### src/rtl/mem_port_arb.sv
// mem_port_arb: arbitrates the fetch stage and the load/store stage onto the
// single shared memory port. Only one transaction is in flight at a time
// (IDLE -> REQ -> RESP). Data requests normally win. A streak counter gives
// fetch a turn after MAX_D_STREAK back-to-back data grants made while fetch
// was waiting. A flush kills the response of an in-flight fetch.
module mem_port_arb #(
  parameter int ADDR_W       = 48,
  parameter int DATA_W       = 64,
  parameter int MAX_D_STREAK = 4
) (
  input  logic                clk,
  input  logic                n_reset,
  input  logic                flush,
  // fetch port
  input  logic                if_req,
  input  logic [ADDR_W-1:0]   if_addr,
  output logic                if_gnt,
  output logic                if_rvalid,
  output logic [31:0]         if_rdata,
  // data port
  input  logic                d_req,
  input  logic                d_we,
  input  logic [ADDR_W-1:0]   d_addr,
  input  logic [DATA_W-1:0]   d_wdata,
  input  logic [DATA_W/8-1:0] d_be,
  output logic                d_gnt,
  output logic                d_rvalid,
  output logic [DATA_W-1:0]   d_rdata,
  // memory port
  output logic                m_req,
  output logic                m_we,
  output logic [ADDR_W-1:0]   m_addr,
  output logic [DATA_W-1:0]   m_wdata,
  output logic [DATA_W/8-1:0] m_be,
  input  logic                m_gnt,
  input  logic                m_rvalid,
  input  logic [DATA_W-1:0]   m_rdata
);

  localparam int BE_W     = DATA_W / 8;
  localparam int STREAK_W = $clog2(MAX_D_STREAK + 1);

  typedef enum logic [1:0] {
    IDLE = 2'd0,
    REQ  = 2'd1,
    RESP = 2'd2
  } state_e;

  state_e              state_q, state_d;
  logic [STREAK_W-1:0] streak_q, streak_d;
  logic                kill_q, kill_d;
  logic                owner_f_q, owner_f_d;   // 1 = fetch owns the transaction
  logic                wsel_q, wsel_d;         // which 32-bit half holds the instruction
  logic                m_req_q, m_req_d;
  logic                m_we_q, m_we_d;
  logic [ADDR_W-1:0]   m_addr_q, m_addr_d;
  logic [DATA_W-1:0]   m_wdata_q, m_wdata_d;
  logic [BE_W-1:0]     m_be_q, m_be_d;
  logic                if_rvalid_q, if_rvalid_d;
  logic [31:0]         if_rdata_q, if_rdata_d;
  logic                d_rvalid_q, d_rvalid_d;
  logic [DATA_W-1:0]   d_rdata_q, d_rdata_d;

  logic                f_pend;
  logic                streak_sat;
  logic                d_win;
  logic                f_win;

  // Arbitration: a flush in IDLE hides if_req for that cycle; fetch only
  // overrides data once the streak has saturated.
  always_comb begin
    f_pend     = if_req && !flush;
    streak_sat = (streak_q == STREAK_W'(MAX_D_STREAK));
    d_win      = (state_q == IDLE) && d_req && !(f_pend && streak_sat);
    f_win      = (state_q == IDLE) && f_pend && (!d_req || streak_sat);
  end

  // Next-state, grants, memory request capture and response routing.
  always_comb begin
    state_d     = state_q;
    streak_d    = streak_q;
    kill_d      = kill_q;
    owner_f_d   = owner_f_q;
    wsel_d      = wsel_q;
    m_req_d     = m_req_q;
    m_we_d      = m_we_q;
    m_addr_d    = m_addr_q;
    m_wdata_d   = m_wdata_q;
    m_be_d      = m_be_q;
    if_rvalid_d = 1'b0;
    if_rdata_d  = if_rdata_q;
    d_rvalid_d  = 1'b0;
    d_rdata_d   = d_rdata_q;
    if_gnt      = 1'b0;
    d_gnt       = 1'b0;

    case (state_q)
      IDLE: begin
        kill_d = 1'b0;
        if (d_win) begin
          d_gnt     = 1'b1;
          owner_f_d = 1'b0;
          m_req_d   = 1'b1;
          m_we_d    = d_we;
          m_addr_d  = d_addr;
          m_wdata_d = d_wdata;
          m_be_d    = d_be;
          // Only grants that made fetch wait count towards the streak.
          if (f_pend) begin
            streak_d = streak_sat ? streak_q : streak_q + STREAK_W'(1);
          end else begin
            streak_d = '0;
          end
          state_d = REQ;
        end else if (f_win) begin
          if_gnt    = 1'b1;
          owner_f_d = 1'b1;
          wsel_d    = if_addr[2];
          m_req_d   = 1'b1;
          m_we_d    = 1'b0;
          m_addr_d  = if_addr;
          m_wdata_d = '0;
          m_be_d    = '1;
          streak_d  = '0;
          state_d   = REQ;
        end
      end

      REQ: begin
        if (flush && owner_f_q) begin
          kill_d = 1'b1;
        end
        if (m_gnt) begin
          m_req_d = 1'b0;
          state_d = RESP;
        end
      end

      RESP: begin
        if (flush && owner_f_q) begin
          kill_d = 1'b1;
        end
        if (m_rvalid) begin
          state_d = IDLE;
          kill_d  = 1'b0;
          if (owner_f_q) begin
            // A flush now or earlier in this transaction drops the fetch.
            if (!kill_q && !flush) begin
              if_rvalid_d = 1'b1;
              if_rdata_d  = wsel_q ? m_rdata[63:32] : m_rdata[31:0];
            end
          end else begin
            d_rvalid_d = 1'b1;
            d_rdata_d  = m_rdata;
          end
        end
      end

      default: begin
        state_d = IDLE;
      end
    endcase
  end

  // State and output registers; asynchronous reset abandons any transaction.
  always_ff @(posedge clk or negedge n_reset) begin
    if (!n_reset) begin
      state_q     <= IDLE;
      streak_q    <= '0;
      kill_q      <= 1'b0;
      owner_f_q   <= 1'b0;
      wsel_q      <= 1'b0;
      m_req_q     <= 1'b0;
      m_we_q      <= 1'b0;
      m_addr_q    <= '0;
      m_wdata_q   <= '0;
      m_be_q      <= '0;
      if_rvalid_q <= 1'b0;
      if_rdata_q  <= '0;
      d_rvalid_q  <= 1'b0;
      d_rdata_q   <= '0;
    end else begin
      state_q     <= state_d;
      streak_q    <= streak_d;
      kill_q      <= kill_d;
      owner_f_q   <= owner_f_d;
      wsel_q      <= wsel_d;
      m_req_q     <= m_req_d;
      m_we_q      <= m_we_d;
      m_addr_q    <= m_addr_d;
      m_wdata_q   <= m_wdata_d;
      m_be_q      <= m_be_d;
      if_rvalid_q <= if_rvalid_d;
      if_rdata_q  <= if_rdata_d;
      d_rvalid_q  <= d_rvalid_d;
      d_rdata_q   <= d_rdata_d;
    end
  end

  assign m_req     = m_req_q;
  assign m_we      = m_we_q;
  assign m_addr    = m_addr_q;
  assign m_wdata   = m_wdata_q;
  assign m_be      = m_be_q;
  assign if_rvalid = if_rvalid_q;
  assign if_rdata  = if_rdata_q;
  assign d_rvalid  = d_rvalid_q;
  assign d_rdata   = d_rdata_q;

endmodule

### config.mk
export PLATFORM = ihp-sg13g2
export DESIGN_NAME = mem_port_arb
export DESIGN_NICKNAME = d
export VERILOG_FILES = /design/src/rtl/mem_port_arb.sv
export SDC_FILE = /design/constraint.sdc
export NUM_CORES = 1
export LEC_CHECK = 0
export BUFFER_PORTS_ARGS = -buffer_cell sg13g2_buf_4
export CORE_MARGIN = 24
export CORE_UTILIZATION = 35
export DETAILED_ROUTE_END_ITERATION = 10
export RECOVER_POWER = 100
export SLEW_MARGIN = 20
export SYNTH_ARGS = -nofsm -noshare
export SYNTH_HDL_FRONTEND = slang
export SYNTH_SLANG_ARGS = --single-unit
### constraint.sdc
create_clock -name clk -period 1.05 [get_ports clk]
set_input_delay 0.105 -clock clk [delete_from_list [all_inputs] [get_ports clk]]
set_output_delay 0.105 -clock clk [all_outputs]
set_load 0.02 [all_outputs]
== Word-level counts from Yosys, hierarchy flattened ==
Cells that the tools add are included.

* Equality and inequality tests: 7
* $add $sub $neg: 1
* Bitwise gates (word level): 2
* Reductions and logical operators: 24
* Mux-type cells: 38

{| class="wikitable"
|+ Operators by type and width
! operator !! number
|-
| $mux W64 || 2
|-
| $mux W48 || 2
|-
| $mux W32 || 1
|-
| $mux W1 || 20
|-
| $mux W8 || 2
|-
| $reduce_and A3 Y1 || 5
|-
| $mux W3 || 4
|-
| $logic_and A1 B1 Y1 || 8
|-
| $mux W2 || 4
|-
| $ne A3 B3 Y1 const B || 2
|-
| $pmux W2 S3 || 1
|-
| $logic_not A1 Y1 || 4
|-
| $ne A2 B2 Y1 const B || 2
|-
| $reduce_and A4 Y1 || 1
|-
| $reduce_bool A2 Y1 || 2
|-
| $add A3 B1 Y3 const B || 1
|-
| $eq A3 B3 Y1 const B || 1
|-
| $pmux W1 S3 || 1
|-
| $reduce_bool A3 Y1 || 1
|-
| $eq A2 B1 Y1 const B || 1
|-
| $eq A2 B2 Y1 const B || 1
|-
| $logic_not A2 Y1 || 1
|-
| $not A1 Y1 || 2
|-
| $pmux W1 S2 || 1
|-
| 2 further kinds || 2
|}

* Bits in registers: 228
* Input bits: 240
* Output and inout port bits: 222
* Word-level logic and storage cells: 86

== Depth between registers and ports, before layout ==
Gate-level depths: netlist of run 1.

* Depth after elaboration: 7
* Depth in mapped cells: 9
* Gate-level depth less buffers: 5

== Worst setup path after synthesis of run 1 ==
OpenSTA, ideal clock, no wires.

* Path kind: reg2reg
* Start: register state_q[1]
* End: register m_wdata_q[21], in the netlist m_wdata[21]
* Clock period less this slack: 986 ps
* Data arrival time: 864 ps
* Slack: 64 ps
* Required time: 929 ps
* Stages on the path, launching flop included: 10
* Buffers on the path: 5
* Cell sequence: dfrbpq_1 buf_8 or2_1 buf_4 a21o_1 buf_8 buf_8 buf_4 nand2_1 o21ai_1

* Cells in the longest elaborated chain, start to end: 5
* Elaborated cells on any way between the ends: 8
* Classes of those cells: mux: 1; reduce/logical: 7

{| class="wikitable"
|+ RTL lines
! element !! RTL line !! RTL
|-
| start: declaration || 49 || <nowiki>state_e state_q, state_d;</nowiki>
|-
| start signal: assignment || 183 || <nowiki>state_q <= state_d;</nowiki>
|-
| $logic_not A2 Y1 * || 74, 75, 97 ||
|-
| $logic_and A1 B1 Y1, on equally long branches (2 in series) || 74, 75 ||
|-
| $reduce_bool A2 Y1 (no line) || n/a ||
|-
| $reduce_and A2 Y1 (no line) || n/a ||
|-
| end signal: assignment || 191 || <nowiki>m_wdata_q <= m_wdata_d;</nowiki>
|-
| end: declaration || 57 || <nowiki>logic [DATA_W-1:0] m_wdata_q, m_wdata_d;</nowiki>
|}

Every way passes the cells marked *; elsewhere a longest branch is shown, timed or not.
A chain may end at the register's enable or synchronous reset.

== Worst setup path in the final report of run 1 ==
* Start: register state_q[0]
* End: register d_rdata_q[14], in the netlist d_rdata[14]

* Cells in the longest elaborated chain, start to end: 2

{| class="wikitable"
|+ RTL lines
! element !! RTL line !! RTL
|-
| $eq A2 B2 Y1 || 97 || <nowiki>case (state_q)</nowiki>
|-
| $reduce_and A3 Y1 (no line) || n/a ||
|-
| end signal: assignment || 196 || <nowiki>d_rdata_q <= d_rdata_d;</nowiki>
|-
| end: declaration || 62 || <nowiki>logic [DATA_W-1:0] d_rdata_q, d_rdata_d;</nowiki>
|}

Every way passes these cells.

==> flow_summary.toml, run 1 <==
[grt]
grt_start_max_net_pins = 9
first_pass_grt_wire_length_um = 88700
grt_pass1_vias = 11300
overall_global_routing_usage_pct = 10.3
antenna_found_initial = 0
globalRouteOverflowTotal = 0

[timing]
final_critical_path_setup_slack_ps = -69.7
fmax_mhz = 893
clock_skew_ps = 5.13
hold_viol_final = 0
tightestPinTransition_ps = 245
setup_repair_after_global_routing_missed_its_margin = "yes"
timing.slew.headroom_pct = 90.2
final-setup-viol-count = 104
total_negative_setup_slack_ps = -3630
timing.final.max_slew_violations = 0
finalWorstPathRequiredPeriod_ps = 1120
timing.final.crit_share_pct = 107
number_of_max_fanout_violations_in_the_final_report = 0

[placement]
place.gp.congestion = 0.642
place_area_um2 = 26300
placed_wire_length_estimate_um = 47000
io_buffer_count = 461

[final_layout]
final_nets = 2064
antenna-diode-count = 0
syn_to_final_growth_pct = 67.4
drive_above_1_share_pct = 24.6
finish.instance_area_um2 = 30800

[synth]
synthMostInstantiatedCell = "sg13g2_dfrbpq_1"
yosys_warnings = 1
ys_ff_latch = 228
syn-instance-count = 993
synth.top_cells.by_area = "sg13g2_dfrbpq_1, sg13g2_mux2_1, sg13g2_o21ai_1"
muxShareOfSynthArea_pct = 6.41
netlist-cell-type-count = 26
yosys_most_used_dff = "sg13g2_dfrbpq_1"
synth_comb_area_leader = "compound AO/OA/AOI/OAI gates"
syn_std_cell_area_um2 = 18400
syn_nets = 1233
synth_compound_area_share_pct = 12.6
yosys.area_share.xor_xnor_pct = 0
yosys.area_share.simple_pct = 9.25
syn-mean-instance-area_um2 = 18.5
synth_sequential_area_ratio_pct = 60.7
netlist.area_leader.share_pct = 60.7
synth_top_cell_by_area = "sg13g2_dfrbpq_1"
synth.cells.most_frequent = "sg13g2_dfrbpq_1, sg13g2_inv_1, sg13g2_o21ai_1, sg13g2_nand2_1, sg13g2_a21oi_1"

[setup_path]
arrival_ps = 1290
crit_fanout = 8
critical_path_source_type = "register"
crit_required_ps = 1220
endpoint_kind = "register"
path_class = "register to register"

[power]
vdd.ir_drop.worst_mv = 17.8
static-leakage-power_nw = 1670
post-layout-total-power_mw = 39.6
power.density_nw_per_um2 = 1280

[drt]
detail-route-antenna-nets = 0
drt_first_pass_iters = 4
wl_metal3_um = 31700
drtIter0Drc = 420
wire_per_inst_um = 34.2
via_per_inst = 5.54
dr.max_layer_used = "Metal5"
route.metal4.wl_um = 1250
vias = 10115
drc_errors = 0
routed_wirelength_um = 62500
routedLengthmetal2_um = 29400

[floorplan]
tapCellCount = 0
initial_utilization_pct = 35.5
die_height_um = 277
core_um2 = 51900
boundaryPins = 462
rows = 60
die_w_um = 277
fp.dieArea_um2 = 76900

[clock_network]
cts.clk_slew.worst_paths_ps = 30
cts_num_sinks = 228
cts_made_buffers = 38
cts_tree = "built"
clock-root-buffer = "sg13g2_buf_8"
clk_latency_ps = 290
cts.htree.levels = 3
cts.path.max_buffers = 3

[run_status]
violated_checks = "negative setup slack"
run_status = "finished with violations"

[worst_hold_path]
hold_path.class = "input pin to register"

[run]
max_cap_viol_count = 0
## layout make-up
| type | instances | area (µm²) |
|---|---|---|
| Timing Repair Buffer | 859 | 11500 |
| Sequential cell | 228 | 11200 |
| Clock inverter | 1 | 10.9 |
| Fill cell | 2515 | 21100 |
| Inverter | 182 | 1010 |
| Clock buffer | 41 | 1660 |
| Multi-Input combinational cell | 515 | 5490 |
## per-layer routing
| metal | up-vias | global-route usage (%) |
|---|---|---|
| Metal4 | 6 | 0.274 |
| Metal5 | - | 0.143 |
| Metal2 | 4801 | 21.8 |
| Metal3 | 215 | 19.0 |
| Metal1 | 5093 | - |
## worst max-delay path, cell delays in order (launching register included)
cell and delay [ps]:
sg13g2_dfrbpq_2 190, sg13g2_nand3b_1 140, sg13g2_buf_1 100, sg13g2_nor2_1 90, sg13g2_buf_8 130, sg13g2_buf_16 100, sg13g2_buf_16 80, sg13g2_mux2_1 160
## logic make-up (layout without fill, tap and decap cells)
family / after synthesis / after routing
buffers and inverters: 250 / 1083
AOI/OAI and AO/OA: 245 / 245
DFF: 228 / 228
and+or+nand+nor: 205 / 205
muxes: 65 / 65
## layout by cell type, fill, tap and decap left out
| cell type | n |
|---|---|
| sg13g2_nand2_1 | 71 |
| sg13g2_buf_16 | 60 |
| sg13g2_nor2_1 | 3 |
| sg13g2_a22oi_1 | 56 |
| sg13g2_mux2_1 | 65 |
| sg13g2_dfrbpq_1 | 225 |
| sg13g2_a21o_1 | 1 |
| sg13g2_dfrbpq_2 | 3 |
| sg13g2_nand2b_2 | 1 |
| sg13g2_inv_2 | 1 |
| sg13g2_a21oi_1 | 45 |
| sg13g2_o21ai_1 | 120 |
| sg13g2_inv_4 | 1 |
| sg13g2_buf_1 | 335 |
| sg13g2_a21oi_2 | 23 |
| sg13g2_nand2b_1 | 7 |
| sg13g2_nor4_2 | 1 |
| sg13g2_and3_1 | 1 |
| sg13g2_nor2b_1 | 32 |
| sg13g2_nand3b_1 | 2 |
| sg13g2_or3_1 | 1 |
| sg13g2_buf_4 | 251 |
| sg13g2_nand2_2 | 2 |
| sg13g2_nor3_2 | 5 |
| sg13g2_buf_8 | 48 |
| sg13g2_inv_1 | 180 |
| sg13g2_nand3_1 | 3 |
| sg13g2_buf_2 | 20 |
| sg13g2_inv_8 | 1 |
| sg13g2_nor3_1 | 42 |
| sg13g2_nor4_1 | 1 |
| sg13g2_nor2_2 | 32 |
| sg13g2_or2_1 | 1 |
| sg13g2_dlygate4sd3_1 | 186 |
## flip-flops by register name (all words and copies together), names as in the netlist
signal / count
m_we: 1
m_addr: 48
d_rdata: 64
kill_q: 1
d_rvalid: 1
streak_q: 3
m_be: 8
state_q: 2
owner_f_q: 1
if_rvalid: 1
m_req: 1
m_wdata: 64
wsel_q: 1
if_rdata: 32
## final timing paths
| kind | from | slack [ps] | cells past startpoint | endpoint |
|---|---|---|---|---|
| worst min register to register | m_wdata[62]$_DFFE_PN0P_ | 280 | 2 | m_wdata[62]$_DFFE_PN0P_ |
| worst min-delay path | m_rdata[63] | 30 | 2 | d_rdata[63]$_DFFE_PN0P_ |
| worst max-delay path | state_q[0]$_DFFE_PN0P_ | -70 | 7 | d_rdata[14]$_DFFE_PN0P_ |
| min in group asynchronous | n_reset | 250 | 2 | m_addr[20]$_DFFE_PN0P_ |
| worst max register to register | state_q[0]$_DFFE_PN0P_ | -70 | 7 | d_rdata[14]$_DFFE_PN0P_ |
| max in group asynchronous | n_reset | 220 | 4 | d_rdata[45]$_DFFE_PN0P_ |
## metrics by stage
step	cells	setup WS [ps]	utilization [%]	hold slack [ps]
final	1826	-69.7	59.4	27.0
after global routing	1826	-157	59.4	1.05
after CTS	1806	-156	59.9	0.0320
after detailed placement	1571	-59.2	50.6	275
after global placement	1571	-17.0	50.6	268
after floorplan	993	64.4	-	186
## report_power, final
| group | total, mW | switching (mW) | internal (mW) |
|---|---|---|---|
| combinational | 13.1 | 7.53 | 5.61 |
| clock | 7.70 | 2.64 | 5.06 |
| sequential | 18.8 | 1.49 | 17.3 |
| total | 39.6 | 11.7 | 27.9 |
## repair_timing
item                                   in CTS  in global routing
hold buffers                              184                  2
pin swaps                                   2                 10
setup buffers                               9                 21
setup endpoints to repair                  30                210
gates resized for setup                    12                155
endpoints found under the hold margin     185                  2
No activity file was read; power rests on OpenSTA's default activity.
==> run 2, diff against run 1 <==
- CORE_UTILIZATION: 35 -> 45
- PLACE_DENSITY: not set -> 0.79
==> flow_summary.toml, run 2 (synthesis gave the netlist of run 1 again) <==
[placement]
io_buffer_count = 461
post-place-ws_ps = -174
place_area_um2 = 26300
placed_wire_length_estimate_um = 46000
place.gp.congestion = 0.643

[drt]
routed_wirelength_um = 83800
drc_errors = 0
drt_first_pass_iters = 5
drtIter0Drc = 1390
vias = 12224
detail-route-antenna-nets = 0
wire_per_inst_um = 45.9
via_per_inst = 6.70

[worst_hold_path]
holdPathStages = 2
hold_path.class = "input pin to register"

[clock_network]
cts.path.max_buffers = 3
clock-root-buffer = "sg13g2_buf_8"
cts.clk_slew.worst_paths_ps = 30
cts.htree.levels = 3
cts_made_buffers = 38
cts_num_sinks = 228
clk_latency_ps = 300
cts_tree = "built"

[setup_path]
worst-r2r-cell-count = 8
path_class = "register to register"
timing.critical_path.slowest_cell_delay_ps = 210
crit_required_ps = 1180
critical_path_source_type = "register"
endpoint_kind = "register"
cp_cell_sequence = "nand2b_2, o21ai_1, buf_8, buf_8, buf_16, buf_16, a22oi_1, o21ai_1"
crit_fanout = 8
highest_delay_cell_along_the_critical_path = "sg13g2_o21ai_1"
arrival_ps = 1380

[power]
pwr-share-seq_pct = 42.5
net_switching_mw = 14.2
power.combinational.fraction_pct = 40.3
power.clock.fraction_pct = 17.2
power.density_nw_per_um2 = 1370
switching_share_pct = 30.8
static-leakage-power_nw = 893
post-layout-total-power_mw = 46.1
vdd.ir_drop.worst_mv = 21.9
cell_internal_pwr_mw = 31.9

[final_layout]
layout_common_cells = "sg13g2_buf_4, sg13g2_dfrbpq_1, sg13g2_inv_1, sg13g2_dlygate4sd3_1, sg13g2_o21ai_1"
antenna-diode-count = 0
syn_to_final_growth_pct = 83.2
finish.instance_area_um2 = 33700
final_nets = 2062
most_common_cell_after_layout_fill_and_taps_aside = "sg13g2_buf_4"
drive_above_1_share_pct = 39.9
final_util_pct = 84.9

[timing]
clock_skew_ps = 20.9
fmax_mhz = 795
tightestPinTransition_ps = 301
finalWorstPathRequiredPeriod_ps = 1260
number_of_max_fanout_violations_in_the_final_report = 0
final_critical_path_setup_slack_ps = -208
hold_viol_final = 0
timing.slew.headroom_pct = 88.0
hold-worst-slack_ps = 26.2
timing.final.crit_share_pct = 120
setup_repair_after_global_routing_missed_its_margin = "yes"
final-setup-viol-count = 142
timing.final.max_slew_violations = 0

[floorplan]
boundaryPins = 462
fp.dieArea_um2 = 62600
initial_utilization_pct = 46.4
tapCellCount = 0
core_um2 = 39700
rows = 52
die_height_um = 250
die_w_um = 250

[grt]
globalRouteOverflowTotal = 0
overall_global_routing_usage_pct = 14.1
grt_start_max_net_pins = 9
grt_pass1_vias = 11278
antenna_found_initial = 0
first_pass_grt_wire_length_um = 97300

[run]
max_cap_viol_count = 0

[run_status]
violated_checks = "negative setup slack"
run_status = "finished with violations"
==> run 2: final timing paths <==
path,slack [ps],end,startpoint
hold reg to reg,290,m_be[0]$_DFFE_PN0P_,m_be[0]$_DFFE_PN0P_
setup / recovery,-210,m_addr[28]$_DFFE_PN0P_,streak_q[1]$_DFFE_PN0P_
max in group asynchronous,0,m_addr[0]$_DFFE_PN0P_,n_reset
hold / removal,30,d_rdata[18]$_DFFE_PN0P_,m_rdata[18]
setup reg to reg,-210,m_addr[28]$_DFFE_PN0P_,streak_q[1]$_DFFE_PN0P_
min in group asynchronous,440,m_wdata[43]$_DFFE_PN0P_,n_reset
==> run 2: worst max-delay path: cells and delay by family (launching register included) <==
family | cells | cell delay [ps]
buffers and inverters | 4 | 360
flip-flops | 1 | 170
AO/OA/AOI/OAI | 3 | 440
AND/OR/NAND/NOR | 1 | 130
==> run 2: power by group through the flow <==
| stage | clock network (mW) | logic, mW | registers, mW |
|---|---|---|---|
| detailed placement | 0 | 13.8 | 18.9 |
| finish | 7.94 | 18.6 | 19.6 |
| CTS | 7.66 | 14.5 | 18.9 |
| global placement | 0 | 13.5 | 18.9 |
| floorplan | 0 | 4.20 | 20.6 |
| global route | 8.17 | 19.3 | 19.7 |
==> run 2: timing repair <==
action | CTS | global route
hold buffers | 160 | 17
setup endpoints to repair | 19 | 203
hold endpoints to repair | 161 | 17
setup buffers | 11 | 43
pin swaps | 4 | 33
resized for setup | 32 | 233
==> run 2: final cells by class <==
class | instances | area, µm²
Clock buffer | 41 | 1660
Inverter | 182 | 1010
Sequential cell | 228 | 11200
Multi-Input combinational cell | 515 | 5630
Timing Repair Buffer | 857 | 14300
Fill cell | 937 | 5980
Clock inverter | 1 | 10.9
==> run 2: through the flow <==
stage                     setup TNS, ps  std cells
after CTS                         -1010       1767
after detailed placement          -3750       1555
after floorplan                       0        993
final                            -10570       1824
after global placement             -294       1554
after global routing             -16940       1824
==> run 2: metal layers <==
metal / vias to the layer above / track usage (%) / routed length [µm] / share of wire, %
Metal5: - / 0.166 / 480 / 0.57
Metal4: 53 / 1.70 / 10100 / 12
Metal3: 1097 / 22.1 / 34700 / 41
Metal2: 5978 / 34.0 / 38500 / 46
Metal1: 5096 / - / - / -
==> run 3, diff against run 2 <==
- CTS_BUF_LIST: not set -> sg13g2_buf_16
==> flow_summary.toml, run 3 (synthesis gave the netlist of run 1 again) <==
[floorplan]
initial_utilization_pct = 46.4
die_height_um = 250
fp.dieArea_um2 = 62600
die_w_um = 250
core_um2 = 39700
rows = 52
boundaryPins = 462
tapCellCount = 0

[grt]
globalRouteOverflowTotal = 0
overall_global_routing_usage_pct = 11.3
first_pass_grt_wire_length_um = 78500
grt_pass1_vias = 9790
grt_start_max_net_pins = 9
antenna_found_initial = 0

[setup_path]
highest_delay_cell_along_the_critical_path = "sg13g2_dfrbpq_2"
worst-r2r-cell-count = 8
timing.critical_path.max_delay_family = "simple AND/OR/NAND/NOR gates"
endpoint_kind = "primary output"
arrival_ps = 1060
crit_required_ps = 940
worstSetupPathDepth = 6
timing.critical_path.slowest_cell_delay_ps = 190
path_class = "register to primary output"
cp_cell_sequence = "or2_1, buf_1, nor2_1, nand2_2, inv_2, buf_8"
critical_path_source_type = "register"
crit_fanout = 4
critical_path.n_buffers_inverters = 3

[clock_network]
clock-root-buffer = "sg13g2_buf_16"
cts.path.max_buffers = 3
cts_made_buffers = 38
cts_num_sinks = 228
cts_tree = "built"
cts.htree.levels = 3
cts.clk_slew.worst_paths_ps = 30
clk_latency_ps = 250

[placement]
place.gp.congestion = 0.643
placed_wire_length_estimate_um = 46000
post-place-ws_ps = -174
io_buffer_count = 461
place_area_um2 = 26300

[worst_hold_path]
holdPathStages = 3
hold_path.class = "input pin to register"

[run_status]
run_status = "finished with violations"
violated_checks = "negative setup slack"

[timing]
timing.slew.headroom_pct = 89.4
final_critical_path_setup_slack_ps = -113
timing.final.crit_share_pct = 111
clock_skew_ps = 6.31
tightestPinTransition_ps = 266
fmax_mhz = 860
final-setup-viol-count = 51
setup_repair_after_global_routing_missed_its_margin = "yes"
hold_viol_final = 0
timing.final.max_slew_violations = 0
finalWorstPathRequiredPeriod_ps = 1160
number_of_max_fanout_violations_in_the_final_report = 0

[drt]
wl_metal3_um = 29100
vias = 9747
drt_first_pass_iters = 5
via_per_inst = 5.98
detail-route-antenna-nets = 0
routedLengthmetal2_um = 28600
drtIter0Drc = 655
routed_wirelength_um = 60200
drc_errors = 0
route.metal4.wl_um = 2440
wire_per_inst_um = 36.9

[final_layout]
num-fill-cells = 1341
layout_common_cells = "sg13g2_buf_4, sg13g2_dfrbpq_1, sg13g2_inv_1, sg13g2_o21ai_1, sg13g2_buf_16"
drive_above_1_share_pct = 43.3
syn_to_final_growth_pct = 65.3
finish.instance_area_um2 = 30400
antenna-diode-count = 0
most_common_cell_after_layout_fill_and_taps_aside = "sg13g2_buf_4"
final_nets = 1869

[power]
cell_internal_pwr_mw = 31.7
switching_share_pct = 27.8
pwr-share-seq_pct = 43.4
static-leakage-power_nw = 988
power.density_nw_per_um2 = 1440
power.clock.fraction_pct = 19.1
power.combinational.fraction_pct = 37.5
net_switching_mw = 12.2
vdd.ir_drop.worst_mv = 51.8

[run]
max_cap_viol_count = 0
-- run 3: cell types whose count changed in the layout (fill, tap and decap cells not counted) --
cell,change
sg13g2_nand2_2,-8
sg13g2_nor3_2,+1
sg13g2_buf_8,-15
sg13g2_buf_16,-2
sg13g2_dlygate4sd3_1,-173
sg13g2_nor3_1,-1
sg13g2_buf_1,-5
sg13g2_a21o_1,-1
sg13g2_buf_4,+2
sg13g2_a21o_2,+1
sg13g2_nand2_1,+8
-- run 3: what timing repair did --
| action | 4_1_cts | 5_1_grt |
|---|---|---|
| resized for setup | 30 | 192 |
| setup buffers | 11 | 22 |
| pin swaps | 4 | 28 |
| endpoints found under the hold margin | 4 | 0 |
| hold buffers | 4 | 0 |
| endpoints found under the setup margin | 17 | 197 |
-- run 3: area by class of cell --
cell class	instances	area, µm²	area share (%)
Clock inverter	1	10.9	0.0358
Clock buffer	41	1860	6.11
Inverter	182	1010	3.30
Multi-Input combinational cell	515	5610	18.4
Timing Repair Buffer	664	10800	35.4
Sequential cell	228	11200	36.7
-- run 3: per-stage QoR --
step | utilization [%] | hold slack (ps) | std cells | total power, mW | TNS (ps)
floorplan | - | 186 | 993 | 24.8 | 0
global placement | 66.2 | 276 | 1554 | 32.4 | -294
detailed placement | 66.2 | 279 | 1555 | 32.8 | -3750
CTS | 71.8 | 0.355 | 1611 | 41.5 | -600
global route | 76.6 | 1.58 | 1631 | 45.5 | -6680
finish | 76.6 | 27.2 | 1631 | 43.9 | -910
-- run 3: worst paths after layout --
kind	endpoint	from	slack, ps
setup / recovery	if_gnt	state_q[1]$_DFFE_PN0P_	-110
hold / removal	m_addr[14]$_DFFE_PN0P_	d_addr[14]	30
setup reg to reg	m_wdata[1]$_DFFE_PN0P_	state_q[1]$_DFFE_PN0P_	-70
hold reg to reg	m_be[0]$_DFFE_PN0P_	m_be[0]$_DFFE_PN0P_	290
max in group asynchronous	d_rdata[10]$_DFFE_PN0P_	n_reset	100
min in group asynchronous	m_wdata[43]$_DFFE_PN0P_	n_reset	430
-- run 3: power by group through the flow --
stage	registers [mW]	clock network (mW)	logic (mW)
after floorplan	20.6	0	4.20
after global placement	18.9	0	13.5
after detailed placement	18.9	0	13.8
after CTS	18.9	8.38	14.1
after global routing	19.4	8.77	17.4
final	19.1	8.40	16.5
-- run 3: tightest hold or removal path, cell delays in order --
cell and delay [ps]:
sg13g2_buf_4 60, sg13g2_inv_1 30, sg13g2_o21ai_1 50
-- run 3: per-layer routing --
layer	vias up	track usage [%]	share of wire (%)
Metal1	4717	-	-
Metal2	4648	25.3	47
Metal3	374	20.2	48
Metal4	8	0.263	4.1
Metal5	-	0	0.21
